**config.mk**
```make
export PLATFORM = ihp-sg13g2
export DESIGN_NAME = adder_share_ctrl_flat
export DESIGN_NICKNAME = d
export VERILOG_FILES = /design/src/rtl/adder_share_pkg.sv /design/src/rtl/adder_share_ctrl_if.sv /design/src/rtl/adder_rsp_fifo.sv /design/src/rtl/adder_share_ctrl.sv /design/src/flat_wrapper.sv
export SDC_FILE = /design/constraint.sdc
export NUM_CORES = 1
export LEC_CHECK = 0
export ABC_CLOCK_PERIOD_IN_PS = 1300
export CAP_MARGIN = 20
export CORE_MARGIN = 25
export CORE_UTILIZATION = 55
export CTS_BUF_LIST = sg13g2_buf_4
export DETAILED_ROUTE_END_ITERATION = 12
export DONT_BUFFER_PORTS = 1
export PLACE_DENSITY_LB_ADDON = 0.2
export REMOVE_ABC_BUFFERS = 1
export SETUP_SLACK_MARGIN = 0.3
export SYNTH_ARGS = -nofsm -noshare
export SYNTH_HDL_FRONTEND = slang
export SYNTH_SLANG_ARGS = --single-unit
export TNS_END_PERCENT = 50
```
**constraint.sdc**
```tcl
create_clock -name clk -period 1.3 [get_ports clk]
set_clock_uncertainty 0.1 [all_clocks]
set_input_delay 0.065 -clock clk [delete_from_list [all_inputs] [get_ports clk]]
set_output_delay 0.065 -clock clk [all_outputs]
set_load 0.01 [all_outputs]
```
**src/rtl/adder_share_pkg.sv**
```systemverilog
// adder_share_pkg: shared defaults, id-width helper and tag type for the adder-sharing controller.
package adder_share_pkg;
    localparam int WIDTH_DEF   = 12;
    localparam int ADD_LAT_DEF = 2;
    localparam int MAX_ID_W    = 3;
    function automatic int id_w(input int n);
        return (n > 1) ? $clog2(n) : 1;
    endfunction
    typedef struct packed {
        logic                valid;
        logic [MAX_ID_W-1:0] id;
    } tag_t;
endpackage

```
**src/rtl/adder_share_ctrl_if.sv**
```systemverilog
// adder_share_ctrl_if: requester and response handshake bundle.
interface adder_share_ctrl_if import adder_share_pkg::*; #(
    parameter int NREQ  = 4,
    parameter int WIDTH = WIDTH_DEF
);
    localparam int ID_W = id_w(NREQ);
    logic [NREQ-1:0]       req_valid;
    logic [NREQ-1:0]       req_ready;
    logic [NREQ*WIDTH-1:0] req_a;
    logic [NREQ*WIDTH-1:0] req_b;
    logic                  rsp_valid;
    logic                  rsp_ready;
    logic [WIDTH-1:0]      rsp_sum;
    logic [ID_W-1:0]       rsp_id;
    modport master (output req_valid, req_a, req_b, rsp_ready,
                    input  req_ready, rsp_valid, rsp_sum, rsp_id);
    modport slave  (input  req_valid, req_a, req_b, rsp_ready,
                    output req_ready, rsp_valid, rsp_sum, rsp_id);
endinterface

```
**src/rtl/adder_rsp_fifo.sv**
```systemverilog
// adder_rsp_fifo: first-word fall-through response FIFO with occupancy count.
module adder_rsp_fifo #(
    parameter int DEPTH = 4,
    parameter int W     = 14,
    localparam int CNT_W = $clog2(DEPTH + 1),
    localparam int AW    = (DEPTH > 1) ? $clog2(DEPTH) : 1
) (
    input  logic             clk,
    input  logic             rst_n,
    input  logic             push,
    input  logic [W-1:0]     din,
    input  logic             pop,
    output logic [W-1:0]     dout,
    output logic             empty,
    output logic [CNT_W-1:0] count
);
    logic [W-1:0]  mem [DEPTH];
    logic [AW-1:0] rd, wr;
    function automatic logic [AW-1:0] nxt(input logic [AW-1:0] p);
        return (p == AW'(DEPTH - 1)) ? '0 : p + 1'b1;
    endfunction
    assign empty = (count == '0);
    assign dout  = empty ? '0 : mem[rd];
    always_ff @(posedge clk)
        if (push) mem[wr] <= din;
    always_ff @(posedge clk or negedge rst_n)
        if (!rst_n) begin
            rd    <= '0;
            wr    <= '0;
            count <= '0;
        end else begin
            if (push) wr <= nxt(wr);
            if (pop) rd <= nxt(rd);
            if (push != pop) count <= push ? count + 1'b1 : count - 1'b1;
        end
    assert property (@(posedge clk) disable iff (!rst_n) !(pop && empty));
    assert property (@(posedge clk) disable iff (!rst_n) !(push && !pop && count == CNT_W'(DEPTH)));
endmodule

```
**src/rtl/adder_share_ctrl.sv**
```systemverilog
// adder_share_ctrl: round-robin sharing of one registered adder among NREQ requesters,
// with id tags tracked through the adder latency and credit-limited issue into a response FIFO.
module adder_share_ctrl import adder_share_pkg::*; #(
    parameter int NREQ       = 4,
    parameter int WIDTH      = WIDTH_DEF,
    parameter int ADD_LAT    = ADD_LAT_DEF,
    parameter int FIFO_DEPTH = 4
) (
    input  logic             clk,
    input  logic             rst_n,
    adder_share_ctrl_if.slave bus,
    output logic [WIDTH-1:0] add_a,
    output logic [WIDTH-1:0] add_b,
    input  logic [WIDTH-1:0] add_c
);
    localparam int ID_W  = id_w(NREQ);
    localparam int CNT_W = $clog2(FIFO_DEPTH + 1);
    logic [ID_W-1:0]       ptr, gnt;
    logic                  gnt_any, issue, pop, fifo_empty;
    logic [CNT_W-1:0]      outstanding, fifo_count;
    logic [ID_W+WIDTH-1:0] fifo_dout;
    tag_t                  tags [ADD_LAT];
    // Scan downward so the requester closest to ptr is the last (winning) assignment.
    always_comb begin
        gnt_any = 1'b0;
        gnt     = '0;
        for (int k = NREQ - 1; k >= 0; k--)
            if (bus.req_valid[(int'(ptr) + k) % NREQ]) begin
                gnt_any = 1'b1;
                gnt     = ID_W'((int'(ptr) + k) % NREQ);
            end
    end
    assign issue         = rst_n && gnt_any && (outstanding < CNT_W'(FIFO_DEPTH));
    assign bus.req_ready = issue ? NREQ'(1) << gnt : '0;
    assign add_a         = issue ? bus.req_a[gnt*WIDTH +: WIDTH] : '0;
    assign add_b         = issue ? bus.req_b[gnt*WIDTH +: WIDTH] : '0;
    assign pop           = bus.rsp_valid && bus.rsp_ready;
    always_ff @(posedge clk or negedge rst_n)
        if (!rst_n) begin
            ptr         <= '0;
            outstanding <= '0;
        end else begin
            if (issue) ptr <= (gnt == ID_W'(NREQ - 1)) ? '0 : gnt + 1'b1;
            if (issue != pop) outstanding <= issue ? outstanding + 1'b1 : outstanding - 1'b1;
        end
    always_ff @(posedge clk or negedge rst_n)
        if (!rst_n) begin
            for (int i = 0; i < ADD_LAT; i++) tags[i] <= '0;
        end else begin
            tags[0] <= '{valid: issue, id: MAX_ID_W'(gnt)};
            for (int i = 1; i < ADD_LAT; i++) tags[i] <= tags[i-1];
        end
    adder_rsp_fifo #(.DEPTH(FIFO_DEPTH), .W(ID_W + WIDTH)) u_fifo (
        .clk   (clk),
        .rst_n (rst_n),
        .push  (tags[ADD_LAT-1].valid),
        .din   ({tags[ADD_LAT-1].id[ID_W-1:0], add_c}),
        .pop   (pop),
        .dout  (fifo_dout),
        .empty (fifo_empty),
        .count (fifo_count)
    );
    assign bus.rsp_valid = !fifo_empty;
    assign bus.rsp_sum   = fifo_dout[WIDTH-1:0];
    assign bus.rsp_id    = fifo_dout[ID_W+WIDTH-1:WIDTH];
    assert property (@(posedge clk) disable iff (!rst_n) fifo_count <= outstanding);
    assert property (@(posedge clk) disable iff (!rst_n)
        !tags[ADD_LAT-1].valid || int'(tags[ADD_LAT-1].id) < NREQ);
endmodule

```
**src/flat_wrapper.sv**
```systemverilog
// flat-port wrapper written by rule: the top's interface ports become plain ports
module adder_share_ctrl_flat import adder_share_pkg::*;
#(
    parameter int NREQ       = 4,
    parameter int WIDTH      = WIDTH_DEF,
    parameter int ADD_LAT    = ADD_LAT_DEF,
    parameter int FIFO_DEPTH = 4
)
  (clk, rst_n, add_a, add_b, add_c, bus_req_valid, bus_req_a, bus_req_b, bus_rsp_ready, bus_req_ready, bus_rsp_valid, bus_rsp_sum, bus_rsp_id);
  adder_share_ctrl_if #(.NREQ(NREQ), .WIDTH(WIDTH)) bus_i ();
  input  logic clk;
  input  logic rst_n;
  output logic [WIDTH-1:0] add_a;
  output logic [WIDTH-1:0] add_b;
  input  logic [WIDTH-1:0] add_c;
  input wire logic [$bits(bus_i.req_valid)-1:0] bus_req_valid;
  input wire logic [$bits(bus_i.req_a)-1:0] bus_req_a;
  input wire logic [$bits(bus_i.req_b)-1:0] bus_req_b;
  input wire logic [$bits(bus_i.rsp_ready)-1:0] bus_rsp_ready;
  output wire logic [$bits(bus_i.req_ready)-1:0] bus_req_ready;
  output wire logic [$bits(bus_i.rsp_valid)-1:0] bus_rsp_valid;
  output wire logic [$bits(bus_i.rsp_sum)-1:0] bus_rsp_sum;
  output wire logic [$bits(bus_i.rsp_id)-1:0] bus_rsp_id;
  assign bus_i.req_valid = bus_req_valid;
  assign bus_i.req_a = bus_req_a;
  assign bus_i.req_b = bus_req_b;
  assign bus_i.rsp_ready = bus_rsp_ready;
  assign bus_req_ready = bus_i.req_ready;
  assign bus_rsp_valid = bus_i.rsp_valid;
  assign bus_rsp_sum = bus_i.rsp_sum;
  assign bus_rsp_id = bus_i.rsp_id;
  adder_share_ctrl #(.NREQ(NREQ), .WIDTH(WIDTH), .ADD_LAT(ADD_LAT), .FIFO_DEPTH(FIFO_DEPTH)) u_core (.clk(clk), .rst_n(rst_n), .bus(bus_i), .add_a(add_a), .add_b(add_b), .add_c(add_c));
endmodule
```
**ihp-sg13g2_excerpts/config.mk**
```make
# Excerpt of ihp-sg13g2/config.mk
# The design's config.mk overrides what is set with ?=.
export DONT_USE_CELLS += \
sg13g2_lgcp_1 \
sg13g2_sighold \
sg13g2_slgcp_1 \
sg13g2_dfrbp_2
export MIN_ROUTING_LAYER    ?= Metal2
export MAX_ROUTING_LAYER    ?= Metal5
```
**ihp-sg13g2_excerpts/tech.lef**
```lef
# Excerpt of ihp-sg13g2/lef/sg13g2_tech.lef
LAYER Metal1
  TYPE ROUTING ;
  DIRECTION HORIZONTAL ;
  PITCH 0.42 ;
  WIDTH 0.16 ;
END Metal1
LAYER Metal2
  TYPE ROUTING ;
  DIRECTION VERTICAL ;
  PITCH 0.48 ;
  WIDTH 0.20 ;
END Metal2
LAYER Metal3
  TYPE ROUTING ;
  DIRECTION HORIZONTAL ;
  PITCH 0.42 ;
  WIDTH 0.20 ;
END Metal3
LAYER Metal4
  TYPE ROUTING ;
  DIRECTION VERTICAL ;
  PITCH 0.48 ;
  WIDTH 0.20 ;
END Metal4
LAYER Metal5
  TYPE ROUTING ;
  DIRECTION HORIZONTAL ;
  PITCH 0.42 ;
  WIDTH 0.20 ;
END Metal5
# Excerpt of ihp-sg13g2/lef/sg13g2_stdcell.lef
SITE CoreSite
  CLASS CORE ;
  SIZE 0.48 BY 3.78 ;
END CoreSite
```
**ihp-sg13g2_excerpts/setRC.tcl**
```tcl
# Excerpt of ihp-sg13g2/setRC.tcl
# Resistance in kohm and capacitance in pF, per um of wire. Final timing uses extracted values instead.
set_layer_rc -layer Metal2 -resistance 2.53519E-03 -capacitance 1.69121E-04
set_layer_rc -layer Metal3 -resistance 1.54329E-03 -capacitance 1.82832E-04
set_layer_rc -layer Metal4 -resistance 6.31424E-04 -capacitance 1.66454E-04
set_layer_rc -layer Metal5 -resistance 6.84051E-04 -capacitance 8.57431E-05
set_wire_rc -signal -resistance 2.07259E-03 -capacitance 1.73072E-04
set_wire_rc -clock -resistance 2.48603E-03 -capacitance 1.44812E-04
```
**ihp-sg13g2_excerpts/cells.lib**
```liberty
/* Parts of the Liberty data used for synthesis and timing (excerpt, values as in the source). It
   holds, for a selection of cell families, the type with the most instances after synthesis of the
   first run. It also covers part of the worst setup path after layout of the first run. Some of
   that path's arcs have their delay table, in full. Other cells, attributes and tables are omitted.
   */
/* ihp-sg13g2/lib/sg13g2_stdcell_typ_1p20V_25C.lib */
library (sg13g2_stdcell_typ_1p20V_25C) {
  delay_model : table_lookup;
  capacitive_load_unit (1,pf);
  leakage_power_unit : "1pW";
  time_unit : "1ns";
  voltage_unit : "1V";
  nom_temperature : 25;
  nom_voltage : 1.2;
  operating_conditions (sg13g2_stdcell_typ_1p20V_25C) {
    process : 1;
    temperature : 25;
    voltage : 1.2;
  }
  lu_table_template (TIMING_DELAY_7x7ds1) {
    variable_1 : input_net_transition;
    variable_2 : total_output_net_capacitance;
  }
  cell (sg13g2_dfrbpq_1) {
    area : 48.9888;
    cell_leakage_power : 510.516;
    pin (Q) {
      direction : "output";
      function : "IQ";
    }
    pin (CLK) {
      direction : "input";
      capacitance : 0.00276968;
      rise_capacitance : 0.00296935;
      fall_capacitance : 0.00253673;
    }
    pin (D) {
      direction : "input";
      capacitance : 0.00141962;
      rise_capacitance : 0.00140953;
      fall_capacitance : 0.00142972;
    }
    pin (RESET_B) {
      direction : "input";
      capacitance : 0.00508666;
      rise_capacitance : 0.00509659;
      fall_capacitance : 0.00507838;
    }
    ff (IQ,IQN) {
      clear : "RESET_B'";
      clocked_on : "CLK";
      next_state : "D";
    }
  }
  cell (sg13g2_mux2_1) {
    area : 18.144;
    cell_leakage_power : 246.339;
    pin (X) {
      direction : "output";
      function : "(!S*A0)+(S*A1)";
    }
    pin (A0) {
      direction : "input";
      capacitance : 0.00278055;
      rise_capacitance : 0.00282301;
      fall_capacitance : 0.00273808;
    }
    pin (A1) {
      direction : "input";
      capacitance : 0.00288461;
      rise_capacitance : 0.0029269;
      fall_capacitance : 0.00284232;
    }
    pin (S) {
      direction : "input";
      capacitance : 0.00505031;
      rise_capacitance : 0.00509659;
      fall_capacitance : 0.00500403;
    }
  }
  cell (sg13g2_nand4_1) {
    area : 10.8864;
    cell_leakage_power : 91.5718;
    pin (Y) {
      direction : "output";
      function : "!(A*B*C*D)";
      timing () {
        related_pin : "C";
        timing_sense : negative_unate;
        timing_type : combinational;
        cell_fall (TIMING_DELAY_7x7ds1) {
          index_1 ("0.0186, 0.0966, 0.174, 0.3294, 0.6408, 1.263, 2.5074");
          index_2 ("0.001, 0.0234, 0.039, 0.0648, 0.108, 0.18, 0.3");
          values ( \
            "0.0791897, 0.257114, 0.379621, 0.581898, 0.920276, 1.48483, 2.42468", \
            "0.10484, 0.287102, 0.410026, 0.612881, 0.951772, 1.51633, 2.45636", \
            "0.122763, 0.31317, 0.436788, 0.639716, 0.978718, 1.5433, 2.48382", \
            "0.149237, 0.359991, 0.487556, 0.692292, 1.03187, 1.59691, 2.53813", \
            "0.184844, 0.43981, 0.57861, 0.793643, 1.13878, 1.70466, 2.64554", \
            "0.231357, 0.56474, 0.728882, 0.968928, 1.3381, 1.91894, 2.86522", \
            "0.305536, 0.750595, 0.96008, 1.24848, 1.67121, 2.30329, 3.28792" \
          );
        }
      }
    }
    pin (A) {
      direction : "input";
      capacitance : 0.00287103;
      rise_capacitance : 0.00290247;
      fall_capacitance : 0.00283958;
    }
    pin (B) {
      direction : "input";
      capacitance : 0.00301034;
      rise_capacitance : 0.00310698;
      fall_capacitance : 0.00291369;
    }
    pin (C) {
      direction : "input";
      capacitance : 0.00302907;
      rise_capacitance : 0.00313842;
      fall_capacitance : 0.00291972;
    }
    pin (D) {
      direction : "input";
      capacitance : 0.00299934;
      rise_capacitance : 0.00312127;
      fall_capacitance : 0.00287742;
    }
  }
  cell (sg13g2_or3_1) {
    area : 12.7008;
    pin (X) {
      direction : "output";
      function : "(A+B+C)";
      timing () {
        related_pin : "A";
        timing_sense : positive_unate;
        timing_type : combinational;
        cell_fall (TIMING_DELAY_7x7ds1) {
          index_1 ("0.0186, 0.0966, 0.174, 0.3294, 0.6408, 1.263, 2.5074");
          index_2 ("0.001, 0.0234, 0.039, 0.0648, 0.108, 0.18, 0.3");
          values ( \
            "0.132965, 0.207909, 0.245782, 0.305111, 0.401713, 0.561634, 0.828192", \
            "0.159973, 0.235072, 0.273302, 0.332383, 0.429097, 0.589222, 0.855583", \
            "0.178827, 0.255109, 0.293378, 0.352727, 0.449475, 0.60967, 0.876495", \
            "0.206622, 0.286128, 0.324857, 0.384753, 0.481679, 0.642128, 0.908467", \
            "0.24427, 0.330144, 0.37013, 0.430836, 0.528326, 0.689079, 0.955634", \
            "0.289258, 0.387902, 0.430569, 0.492616, 0.591322, 0.751431, 1.01868", \
            "0.342983, 0.462711, 0.511699, 0.57969, 0.682165, 0.843963, 1.11106" \
          );
        }
      }
    }
    pin (A) {
      direction : "input";
      capacitance : 0.00259423;
      rise_capacitance : 0.00260481;
      fall_capacitance : 0.00258366;
    }
    pin (B) {
      direction : "input";
      capacitance : 0.00252763;
      rise_capacitance : 0.00256438;
      fall_capacitance : 0.00249088;
    }
    pin (C) {
      direction : "input";
      capacitance : 0.00240308;
      rise_capacitance : 0.00249939;
      fall_capacitance : 0.00230678;
    }
  }
}
```
# Yosys cells after proc, flatten, opt, wreduce, memory -nomap -nowiden
# Memory sizes are Yosys's and may differ from the RTL's.
# Index checks and enable logic that the tools add are counted.
classes:
  mux: 30
  n_addsub: 10
  n_shift: 3
  magnitude_cmp: 5
  n_reduce_logical: 8
  eq_ne: 5
  mul: 1
  n_bitwise: 3
ops:
  columns: ["cell", "n"]
  rows:
  - ["indexed part select 48 x 7 -> 12 bit", 2]
  - ["2-to-1 mux 12 bit", 2]
  - ["2-to-1 mux 14 bit", 1]
  - ["2-to-1 mux 2 bit", 7]
  - ["2-to-1 mux 1 bit", 13]
  - ["less-than comparator 3 x 4 -> 1 bit (second input constant)", 3]
  - ["adder 2 x 1 -> 2 bit (second input constant)", 4]
  - ["binary-select mux 1 bit (select 2 bit)", 4]
  - ["adder 3 x 1 -> 3 bit (second input constant)", 2]
  - ["== test 2 bit (second input constant)", 3]
  - ["2-to-1 mux 3 bit", 2]
  - ["OR reduction 2 bit", 3]
  - ["subtractor 3 x 1 -> 3 bit (second input constant)", 2]
  - ["adder 2 bit (second input constant)", 2]
  - ["multiplier 2 x 2 -> 4 bit (second input constant)", 1]
  - ["2-to-1 mux 4 bit", 1]
  - ["left shift 1 x 2 -> 4 bit (first input constant)", 1]
  - ["bitwise AND 1 bit (first input constant)", 3]
  - ["logical AND 1 bit", 3]
  - ["logical NOT 3 bit", 1]
  - ["less-than comparator 2 x 3 -> 1 bit (second input constant)", 1]
  - ["less-than comparator 3 bit (second input constant)", 1]
  - ["!= test 1 bit", 2]
  - ["logical NOT 1 bit", 1]
word_totals:
  wordCells: 75
  out_inout_bits: 43
  ramBits: 56
  n_memories: 1
  regBits: 18
  inputBits: 115
mem_list:
  columns: ["name", "words", "word_bits", "read_ports", "rd_ports_with_merged_regs", "wr", "line_no", "source"]
  rows:
  - ["u_core.u_fifo.mem", 4, 14, 1, 0, 1, "adder_rsp_fifo.sv:17", "logic [W-1:0] mem [DEPTH];"]

# Longest topological paths before layout
# Gate-level depths: netlist of the first run.
depth:
  depth_word: 13
  depth_mapped: 9
  ltp_nobuf: 6

# Cells and area by module
# From an unflattened synthesis of the first run, not the netlist that was laid out.
unflattened:
  cells_unflattened: 291
  hier_area_um2: 7451.7
by_module_without_submodules:
  columns: ["module", "seq_area_each_um2", "cells_each", "area_each_um2", "instances"]
  rows:
  - ["adder_rsp_fifo", 3086.3, 181, 5216.4, 1]
  - ["adder_share_ctrl", 538.9, 110, 2235.3, 1]

# Least setup slack after synthesis of the first run
# No wires, ideal clock.
synth_timing:
  path_type: "reg2reg"
  start: "reg u_core.ptr[1]"
  end: "reg u_core.ptr[1]"
  t_arrival_ns: 0.930
  stages_incl_launch_ff: 8
  path_buffers: 1
  slack_ns: 0.149
  setup_ns: 0.121
  cell_sequence: "dfrbpq_1 -> mux2_1 -> nor2b_1 -> or3_1 -> buf_4 -> inv_4 -> nor4_2 -> nand3b_1"
synth_via:
  elab_chain_cells: 10
synth_lines:
  columns: ["element", "line_no", "source"]
  rows:
  - ["start: declaration", "adder_share_ctrl.sv:18", "logic [ID_W-1:0] ptr, gnt;"]
  - ["start signal: assignment", "adder_share_ctrl.sv:43", "if (issue) ptr <= (gnt == ID_W'(NREQ - 1)) ? '0 : gnt + 1'b1;"]
  - ["adder 2 bit", "adder_share_ctrl.sv:28, adder_share_ctrl.sv:30", null]
  - ["binary-select mux 1 bit (select 2 bit)", "adder_share_ctrl.sv:28", "if (bus.req_valid[(int'(ptr) + k) % NREQ]) begin"]
  - ["2-to-1 mux 1 bit (implied by the code) (2 in series)", "adder_share_ctrl.sv:28", null]
  - ["2-to-1 mux 2 bit or 2-to-1 mux 1 bit (tied branches) (4 in series)", "adder_share_ctrl.sv:28", null]
  - ["adder 2 x 1 -> 2 bit, or another cell as far along", "adder_share_ctrl.sv:43", null]
  - ["2-to-1 mux 2 bit or logical AND 1 bit (tied branches)", "adder_share_ctrl.sv:43, adder_share_ctrl.sv:33", null]
# Several ways; a longest one is shown, not always the timed one. The select of a mux whose other input is x is not followed.
# A chain may end at the register's enable or synchronous reset.

# Worst setup path after layout of the first run
layout_timing:
  start: "reg u_core.ptr[1]"
  end: "out add_a[8]"
layout_via:
  elab_chain_cells: 11
layout_lines:
  columns: ["element", "line_no", "source"]
  rows:
  - ["adder 2 bit", "adder_share_ctrl.sv:28, adder_share_ctrl.sv:30", null]
  - ["binary-select mux 1 bit (select 2 bit)", "adder_share_ctrl.sv:28", null]
  - ["2-to-1 mux 1 bit (implied by the code) (2 in series)", "adder_share_ctrl.sv:28", null]
  - ["2-to-1 mux 2 bit or 2-to-1 mux 1 bit (tied branches) (4 in series)", "adder_share_ctrl.sv:28", null]
  - ["multiplier 2 x 2 -> 4 bit or logical AND 1 bit (tied branches)", "adder_share_ctrl.sv:35, adder_share_ctrl.sv:33", null]
  - ["indexed part select 48 x 7 -> 12 bit or logical AND 1 bit (tied branches)", "adder_share_ctrl.sv:35, adder_share_ctrl.sv:33", null]
  - ["2-to-1 mux 12 bit *", "adder_share_ctrl.sv:35", "assign add_a = issue ? bus.req_a[gnt*WIDTH +: WIDTH] : '0;"]
  - ["end: declaration", "flat_wrapper.sv:13", "output logic [WIDTH-1:0] add_a;"]
# Every way passes the cells marked *; elsewhere a longest branch is shown, timed or not. The select of a mux whose other input is x is not followed.

# Cells and area after synthesis of the first run, for the excerpt's cell types
synth_cell_usage:
  columns: ["cell_type", "n", "area_um2"]
  rows:
  - ["nand4_1", 120, 1306.4]
  - ["dfrbpq_1", 74, 3625.2]
  - ["mux2_1", 58, 1052.4]
  - ["or3_1", 1, 12.7]
  - ["other types (30)", 142, 2043.0]
  - ["total", 395, 8039.6]

# Slew, load and delay along the final worst setup path of the first run
# Loads are pin plus wire capacitance. Wire resistance can move a delay away from a plain table lookup.
layout_path_start:
  path_type: "reg2out"
  launch_clock_arrival_ns: 0.2753
layout_path_arcs:
  columns: ["cell_type", "arc", "edge_in_out", "input_wire_delay_ns", "input_transition_ns", "load_cap_pF", "arc_delay_ns", "out_arrival_ns"]
  rows:
  - ["dfrbpq_2", "CLK to Q", "rise to fall", 0.0000, 0.0414, 0.0150, 0.1968, 0.4721]
  - ["mux2_1", "S to X", "fall to rise", 0.0001, 0.0360, 0.0037, 0.1312, 0.6034]
  - ["nor2b_1", "A to Y", "rise to fall", 0.0000, 0.0345, 0.0032, 0.0317, 0.6352]
  - ["or3_1", "A to X", "fall to fall", 0.0000, 0.0235, 0.0237, 0.2102, 0.8453]
  - ["buf_8", "A to X", "fall to fall", 0.0001, 0.0935, 0.0245, 0.1071, 0.9525]
  - ["buf_16", "A to X", "fall to fall", 0.0002, 0.0267, 0.1147, 0.0866, 1.0394]
  - ["buf_16", "A to X", "fall to fall", 0.0014, 0.0364, 0.0362, 0.0778, 1.1185]
  - ["nand4_1", "C to Y", "fall to rise", 0.0002, 0.0231, 0.0051, 0.0470, 1.1658]
  - ["nand4_1", "C to Y", "rise to fall", 0.0000, 0.0574, 0.0071, 0.1410, 1.3068]
  - ["buf_2", "A to X", "fall to fall", 0.0001, 0.1141, 0.0153, 0.1223, 1.4292]
layout_path_end:
  t_arrival_ns: 1.4294
  t_required_ns: 1.1350
  slack_ns: -0.2944

==> results of run 1 <==
report_power, final:
| group | internal [mW] | switching [mW] | total [mW] |
|---|---|---|---|
| clock | 0.489 | 0.515 | 1.00 |
| sequential | 4.56 | 0.445 | 5.01 |
| combinational | 3.14 | 1.86 | 5.00 |
| total | 8.19 | 2.82 | 11.0 |
worst max path at each step:
stage                               start  cells after the start                     to
finish                      u_core.ptr[1]                      9               add_a[8]
global route                u_core.ptr[1]                     10               add_a[8]
CTS                         u_core.ptr[1]                     10               add_a[7]
detailed placement          u_core.ptr[1]                     10               add_a[7]
global placement    u_core.outstanding[2]                      7               add_b[3]
floorplan           u_core.outstanding[2]                      4  u_core.outstanding[1]
layer usage:
layer / part of all wire (%) / global-route usage [%] / up-vias
Metal5: 0.27 / 0.0734 / -
Metal4: 2.8 / 0.296 / 5
Metal3: 45 / 14.3 / 126
Metal2: 52 / 21.9 / 1805
Metal1: - / - / 1937
through the flow:
| step | TNS (ps) | total power [mW] | hold slack [ps] | util, % |
|---|---|---|---|---|
| detailed placement | -2470 | 8.45 | 72.2 | 63.3 |
| global placement | -550 | 8.30 | 73.4 | 63.2 |
| CTS | -7090 | 10.7 | -225 | 74.1 |
| finish | -7440 | 11.0 | 1.77 | 76.5 |
| global route | -10220 | 11.5 | -17.3 | 76.5 |
| floorplan | -50650 | 7.13 | 62.0 | - |
timing repair:
item                                    4_1_cts  5_1_grt
endpoints found under the hold margin        75       18
setup buffers                                21       10
hold buffers                                 13        1
endpoints found under the setup margin       79       89
gates resized for setup                     111       36
pin swaps                                    83       25
kinds of logic after synthesis:
| logic type | Yosys count | synth area share, % |
|---|---|---|
| buffers and inverters | 55 | 9.10 |
| XOR/XNOR | 10 | 1.81 |
| AND/OR/NAND/NOR | 173 | 23.0 |
| other | 1 | 0.0903 |
| flip-flops | 74 | 45.1 |
| AO/OA/AOI/OAI | 10 | 1.22 |
| multiplexers | 72 | 19.7 |
registers in the layout (all words and copies together) (netlist names):
name and flops:
u_core.u_fifo.rd 2, u_core.ptr 2, u_core.outstanding 3, u_core.u_fifo.wr 2
u_core.u_fifo.mem 56, u_core.tags 6, u_core.u_fifo.count 3
worst max-delay path, cell delays in order, from the launching register on:
cell	delay, ps
dfrbpq_2	200
mux2_1	130
nor2b_1	30
or3_1	210
buf_8	110
buf_16	90
buf_16	80
nand4_1	50
nand4_1	140
buf_2	120
cell type report:
class                      count  area [um^2]
tie                           56          406
multi-input combinational    265         3780
fill                         536         3300
clock buffer                  17          247
sequential                    74         3640
clock inverter                 6         32.7
timing repair buffer         166         2570
inverter                       7         76.2
synth_stat cells:
library cell	n	area, um^2
mux4_1	14	533
mux2_1	58	1050
or2_1	1	9.07
and2_1	1	9.07
nor3_1	1	9.07
a22oi_1	1	10.8
buf_2	21	191
xnor2_1	9	131
or3_1	1	12.7
nor4_1	1	10.9
nor4_2	2	43.5
nand3b_1	5	63.5
dfrbpq_1	74	3630
buf_16	2	90.7
nand3_1	3	27.2
nor2b_2	1	12.7
tiehi	1	7.26
buf_1	6	43.5
nor3_2	3	49.0
nor2b_1	18	163
buf_8	9	212
o21ai_1	3	27.2
and3_1	1	12.7
nand4_1	120	1310
nand2b_1	3	27.2
xor2_1	1	14.5
inv_4	2	21.8
inv_1	5	27.2
a21oi_1	5	45.4
nor2_2	1	10.9
nor2_1	6	43.5
a221oi_1	1	14.5
buf_4	10	145
nand2_1	5	36.3
==> results_dict.tcl, run 1 <==
set metrics [dict create \
    synth_warnings 1 \
    required_ps 1130 \
    setup_viol 29 \
    num_vias 3873 \
    wl_metal2_um 9960 \
    drv_fanout 2 \
    cts-root-buf "buf_4" \
    row_count 31 \
    drt_iter0_markers 225 \
    dpl_cell_area_um2 8910 \
    hold_class "in -> reg" \
    insertion_delay_ps 280 \
    drt-total-wl_um 19300 \
    io_pins 158 \
    metal3_length_um 8770 \
    path_class "reg -> out" \
    drc 0 \
    yosysUniqueCellTypes 34 \
    stdcell_count 591 \
    yosys_register_bits 74 \
    dp_cells 523 \
    critPathArrivalTime_ps 1430 \
    taps 0 \
    ir_worst_vdd_mv 17.0 \
    start_util_pct 57.2 \
    rr_worst_depth 13 \
    drive_gt1_share_pct 28.3 \
    wl_per_cell_um 32.7 \
    max_cap_viol_count 0 \
    detailed_place_hpwl_um 15100 \
    endpoint_kind "output port" \
    fp.coreArea_um2 14100 \
    io_buffers 0 \
    wl_metal4_um 543 \
    violations "fanout limit, setup timing" \
    crit-reg2reg-launch "u_core.ptr[1]" \
    synthCells 395 \
    worst_pin_slew_ps 492 \
    die_y_um 171 \
    clk_pin_slew_worst_paths_ps 40 \
    status "finished with violations" \
    hold_depth 4 \
    grt_pass1_vias 4056 \
    finalWorstSetupSlack_ps -294 \
    ant_nets 0 \
    h-tree-depth 4 \
    dp_slack_ps -168 \
    final_cell_mix "nand4_1, dfrbpq_1, mux2_1" \
    num_antenna_cells 0 \
    max_slew_margin_pct 80.4 \
    grt_overflow_total 0 \
    powerDensity_nw_per_um2 1020 \
    grt_use_total_pct 8.92 \
    cts_made_buffers 17 \
    syn_to_final_growth_pct 33.8 \
    cts_tree "done" \
    die_w_um 171 \
    r2r-end "u_core.ptr[1]" \
    fmax_mhz 627 \
    cts.sinks 74 \
    period_needed_ps 1590 \
    gp_congestion 0.664 \
    synth-seq-area-share_pct 45.1 \
    final_common_cell "nand4_1" \
    finalCritPeriodShare_pct 123 \
    design_area_um2 10800 \
    hold_end "u_core.tags[7]" \
    p_leak_nw 313 \
    hp-start "rst_n" \
    clk_path_buf_depth 2 \
    rsz0062_at_grt "true" \
    antenna_found_initial 0 \
    grt_max_degree 21 \
    dieArea_um2 29200 \
    syn-cell-area_um2 8040 \
    nNetsFinal 702 \
    ff2ff_setup_slack_ps -260 \
    hold_viol_final 0 \
    avgSynthCellArea_um2 20.4 \
    startpoint_type "flip-flop" \
    viasPerCell 6.55 \
    slew_viol_final 0 \
    crit_fanout 8 \
    grt_pass1_wl_um 29000 \
    dr.pass1.iters 4 \
]
(Power assumes the default switching activity.)
==> run 2, diff against run 1 <==
- PLACE_DENSITY: unset -> 0.77
- PLACE_DENSITY_LB_ADDON: 0.2 -> unset
- REMOVE_ABC_BUFFERS: 1 -> unset
==> results_dict.tcl, run 2 (synthesis results as in run 1) <==
set metrics [dict create \
    path_buf_inv 5 \
    stdcell_count 587 \
    final_common_cell "nand4_1" \
    antenna_found_initial 0 \
    num_antenna_cells 0 \
    drc 0 \
    required_ps 1130 \
    status "finished with violations" \
    syn_to_final_growth_pct 29.6 \
    startpoint_type "flip-flop" \
    max_cap_viol_count 0 \
    ant_nets 0 \
    dieArea_um2 29200 \
    setup_viol 29 \
    row_count 31 \
    clk_pin_slew_worst_paths_ps 40 \
    drive_gt1_share_pct 27.6 \
    violations "hold timing, fanout limit, setup timing" \
    final_cell_mix "nand4_1, dfrbpq_1, mux2_1" \
    cts_tree "done" \
    grt_use_total_pct 8.93 \
    cts_made_buffers 17 \
    path_class "reg -> out" \
    rr_worst_depth 14 \
    wl_per_cell_um 33.3 \
    cp_top_family "simple AND/OR/NAND/NOR gates" \
    clk_path_buf_depth 2 \
    io_pins 158 \
    fmax_mhz 634 \
    dr.pass1.iters 4 \
    hold_viol_final 20 \
    num_vias 3840 \
    hold_ws_ps -225 \
    finalWorstSetupSlack_ps -278 \
    viasPerCell 6.54 \
    reg.largest.list "u_core.u_fifo.mem: 56 flops, u_core.tags: 6 flops" \
    largest-register "u_core.u_fifo.mem" \
    cts-root-buf "buf_4" \
    insertion_delay_ps 280 \
    period_needed_ps 1580 \
    final_core_util_pct 74.1 \
    grt_max_degree 21 \
    gp_congestion 0.668 \
    p_leak_nw 329 \
    finalPower_mw 10.6 \
    crit_fanout 8 \
    crit_chain "mux2_1 > nor2b_1 > or3_1 > buf_8 > inv_16 > buf_16 > buf_8 > nand4_1 > nand4_1 > buf_2" \
    cts.sinks 74 \
    io_buffers 0 \
    nNetsFinal 689 \
    drt-total-wl_um 19500 \
    grt_pass1_vias 3914 \
    h-tree-depth 4 \
    crit_cells 10 \
    taps 0 \
    dp_cells 508 \
    detailed_place_hpwl_um 15000 \
    hold_buffers 14 \
    slowest_stage "dfrbpq_2" \
    slew_viol_final 0 \
    drt_iter0_markers 278 \
    endpoint_kind "output port" \
    fp.coreArea_um2 14100 \
    finalCritPeriodShare_pct 121 \
    worst_pin_slew_ps 231 \
    drv_fanout 1 \
    powerDensity_nw_per_um2 1020 \
    ir_worst_vdd_mv 20.1 \
    max_slew_margin_pct 90.8 \
    cpPeakStageDelay_ps 210 \
    grt_overflow_total 0 \
    die_y_um 171 \
    grt_pass1_wl_um 28700 \
    critPathArrivalTime_ps 1410 \
    die_w_um 171 \
    hold_class "in -> async" \
    largest_reg_flops 56 \
    rsz0062_at_grt "true" \
    start_util_pct 57.2 \
]
## run 2: changes by cell type in the layout (fill, tap and decap cells not counted), sizes merged
cell  previous run  this run
buf            169       156
inv             13        22
## run 2: worst reg2reg max path: cells and delay by family (launching register included)
kind,cells,stage delay (ps)
AND/OR/NAND/NOR,4,310
buffers and inverters,9,610
flip-flops,1,210
multiplexers,1,140
## run 2: worst paths after layout
| kind | start | to | slack (ps) |
|---|---|---|---|
| max | u_core.ptr[1] | add_a[10] | -280 |
| min | rst_n | u_core.u_fifo.count[2] | -220 |
| max reg2reg | u_core.ptr[1] | u_core.ptr[1] | -200 |
| min reg2reg | u_core.tags[5] | u_core.tags[1] | 100 |
| max in group asynchronous | rst_n | u_core.tags[5] | 1300 |
| min in group clk | rst_n | u_core.tags[7] | -80 |
## run 2: routing by layer
metal   wire length, um  global-route usage (%)  up-vias
Metal5               74                       0        -
Metal4              486                   0.125        7
Metal3             8640                    14.2      105
Metal2            10300                    22.3     1806
Metal1                -                       -     1922
## run 2: where the power goes
part / switching (mW) / internal, mW
Combinational: 1.73 / 2.75
Sequential: 0.476 / 4.56
Clock: 0.554 / 0.511
Total: 2.76 / 7.83
## run 2: stage by stage
stage / setup TNS, ps / hold slack [ps] / setup WS, ps / area [um^2]
after floorplan: 0 / 62.0 / 195 / 8520
after global placement: 0 / 72.8 / 39.2 / 8990
after detailed placement: -98.2 / 72.3 / -27.1 / 8990
after CTS: -6690 / -234 / -276 / 10100
after global routing: -9960 / -261 / -390 / 10400
final: -6590 / -225 / -278 / 10400
## run 2: timing repair
| action | 4_1_cts | 5_1_grt |
|---|---|---|
| setup buffers | 17 | 16 |
| hold endpoints to repair | 75 | 20 |
| pin swaps | 59 | 40 |
| endpoints found under the setup margin | 98 | 108 |
| resized for setup | 80 | 25 |
## run 2: layout make-up
class                      instances  area, um^2
inverter                           7        92.5
clock inverter                    15        81.6
fill                             548        3650
multi-input combinational        265        3780
timing repair buffer             153        2170
clock buffer                      17         247
sequential                        74        3640
tie                               56         406
==> run 3, diff against run 2 <==
- SETUP_SLACK_MARGIN: 0.3 -> unset
==> results_dict.tcl, run 3 (synthesis results as in run 1) <==
set metrics [dict create \
    io_pins 158 \
    fmax_mhz 635 \
    ir_worst_vdd_mv 10.5 \
    viasPerCell 6.81 \
    grt_max_degree 19 \
    row_count 31 \
    powerDensity_nw_per_um2 1000 \
    stdcell_count 568 \
    worstSetupEndpoint "add_a[0]" \
    drt-total-wl_um 18900 \
    drc 0 \
    nFillCells 623 \
    power.internal_mw 7.33 \
    drt_iter0_markers 331 \
    finalCritPeriodShare_pct 121 \
    antenna_found_initial 0 \
    slew_viol_final 0 \
    drive_gt1_share_pct 21.3 \
    gp_congestion 0.647 \
    fp.coreArea_um2 14100 \
    grt_pass1_wl_um 28900 \
    setup_viol 29 \
    crit-reg2reg-launch "u_core.ptr[1]" \
    grt_pass1_vias 3947 \
    r2r-end "u_core.ptr[1]" \
    sw_frac_of_total_pct 26.1 \
    num_antenna_cells 0 \
    reg.largest.list "u_core.u_fifo.mem: 56 flops, u_core.tags: 6 flops" \
    die_w_um 171 \
    final_cell_mix "nand4_1, dfrbpq_1, mux2_1" \
    grt_overflow_total 0 \
    required_ps 1130 \
    largest_reg_flops 56 \
    p_seq_share_pct 50.7 \
    finalPower_mw 9.91 \
    dpl_cell_area_um2 8910 \
    status "finished with violations" \
    dp_cells 523 \
    path_class "reg -> out" \
    io_buffers 0 \
    final_common_cell "nand4_1" \
    design_area_um2 9880 \
    finalWorstSetupSlack_ps -274 \
    dieArea_um2 29200 \
    largest-register "u_core.u_fifo.mem" \
    insertion_delay_ps 280 \
    taps 0 \
    p_leak_nw 337 \
    power_switching_mw 2.58 \
    grt_use_total_pct 9.01 \
    rr_worst_depth 9 \
    die_y_um 171 \
    hold_ws_ps 1.96 \
    num_vias 3869 \
    cts-root-buf "buf_4" \
    dp_slack_ps -94.6 \
    syn_to_final_growth_pct 22.9 \
    hold_class "in -> reg" \
    endpoint_kind "output port" \
    clk_path_buf_depth 2 \
    cts_made_buffers 17 \
    drv_fanout 1 \
    fin_setup_tns_ps -6510 \
    detailed_place_hpwl_um 15500 \
    ant_nets 0 \
    combPwrFrac_pct 39.2 \
    dr.pass1.iters 4 \
    max_cap_viol_count 0 \
    violations "fanout limit, setup timing" \
    final_core_util_pct 70.3 \
    critPathArrivalTime_ps 1410 \
    power_frac_clock_pct 10.1 \
    max_slew_margin_pct 88.9 \
    hold_buffers 14 \
    wl_per_cell_um 33.3 \
    ff2ff_setup_slack_ps -30 \
    crit_start "u_core.ptr[1]" \
    rsz0062_at_grt "true" \
    startpoint_type "flip-flop" \
    period_needed_ps 1570 \
    cts.sinks 74 \
    cts_tree "done" \
    h-tree-depth 4 \
    crit_fanout 7 \
    worst_pin_slew_ps 278 \
    nNetsFinal 679 \
    hold_viol_final 0 \
    start_util_pct 57.2 \
    clk_pin_slew_worst_paths_ps 40 \
]
==> run 3: cell count changes in the layout (fill, tap and decap cells not counted), sizes merged <==
cell / delta
buf: -10
inv: -9
==> run 3: how the worst min path moves through the flow <==
stage	slack [ps]	startpoint	end	cells after the start
2_1_floorplan	60	rst_n	u_core.outstanding[0]	0
3_3_place_gp	80	rst_n	u_core.u_fifo.count[2]	0
3_5_place_dp	70	rst_n	u_core.u_fifo.count[2]	0
4_1_cts	-30	bus_req_valid[3]	u_core.tags[4]	4
5_1_grt	-10	bus_req_valid[3]	u_core.tags[4]	4
6_report	2	bus_req_valid[3]	u_core.tags[4]	4
==> run 3: layer usage <==
metal | routed length (um) | global-route usage, % | vias up | part of all wire (%)
Metal1 | - | - | 1894 | -
Metal5 | 11 | 0 | - | 0.058
Metal2 | 8900 | 21.6 | 1769 | 47
Metal4 | 997 | 0.265 | 3 | 5.3
Metal3 | 9000 | 14.9 | 203 | 48
==> run 3: final cells by class <==
cell class / count / area [um^2] / area share (%)
repair buffers: 143 / 1790 / 18.1
multi-input cells: 265 / 3710 / 37.6
clock buffers: 17 / 247 / 2.50
tie cells: 56 / 406 / 4.11
flip-flops and latches: 74 / 3630 / 36.8
inverters: 7 / 58.1 / 0.587
clock inverters: 6 / 32.7 / 0.330
==> run 3: power groups by stage <==
stage          Clock, mW  Combinational, mW  Sequential, mW
5_1_grt             1.11               4.17            5.13
4_1_cts             1.02               3.82            5.03
6_report           0.999               3.89            5.02
2_1_floorplan          0               2.71            4.82
3_3_place_gp           0               3.30            4.98
3_5_place_dp           0               3.41            5.05
==> run 3: what timing repair did <==
item / 4_1_cts / 5_1_grt
pin swaps: 51 / 31
endpoints found under the setup margin: 43 / 39
gates resized for setup: 47 / 10
hold endpoints to repair: 75 / 1
setup buffers: 4 / 2
==> run 3: critical path, stage by stage (launching register included) <==
cell      delay [ps]
dfrbpq_2         200
mux2_1           160
nor2b_1           70
or3_1            110
buf_8            100
inv_8             40
buf_16            70
buf_8             70
nand4_1           40
nand4_1          130
buf_2            120
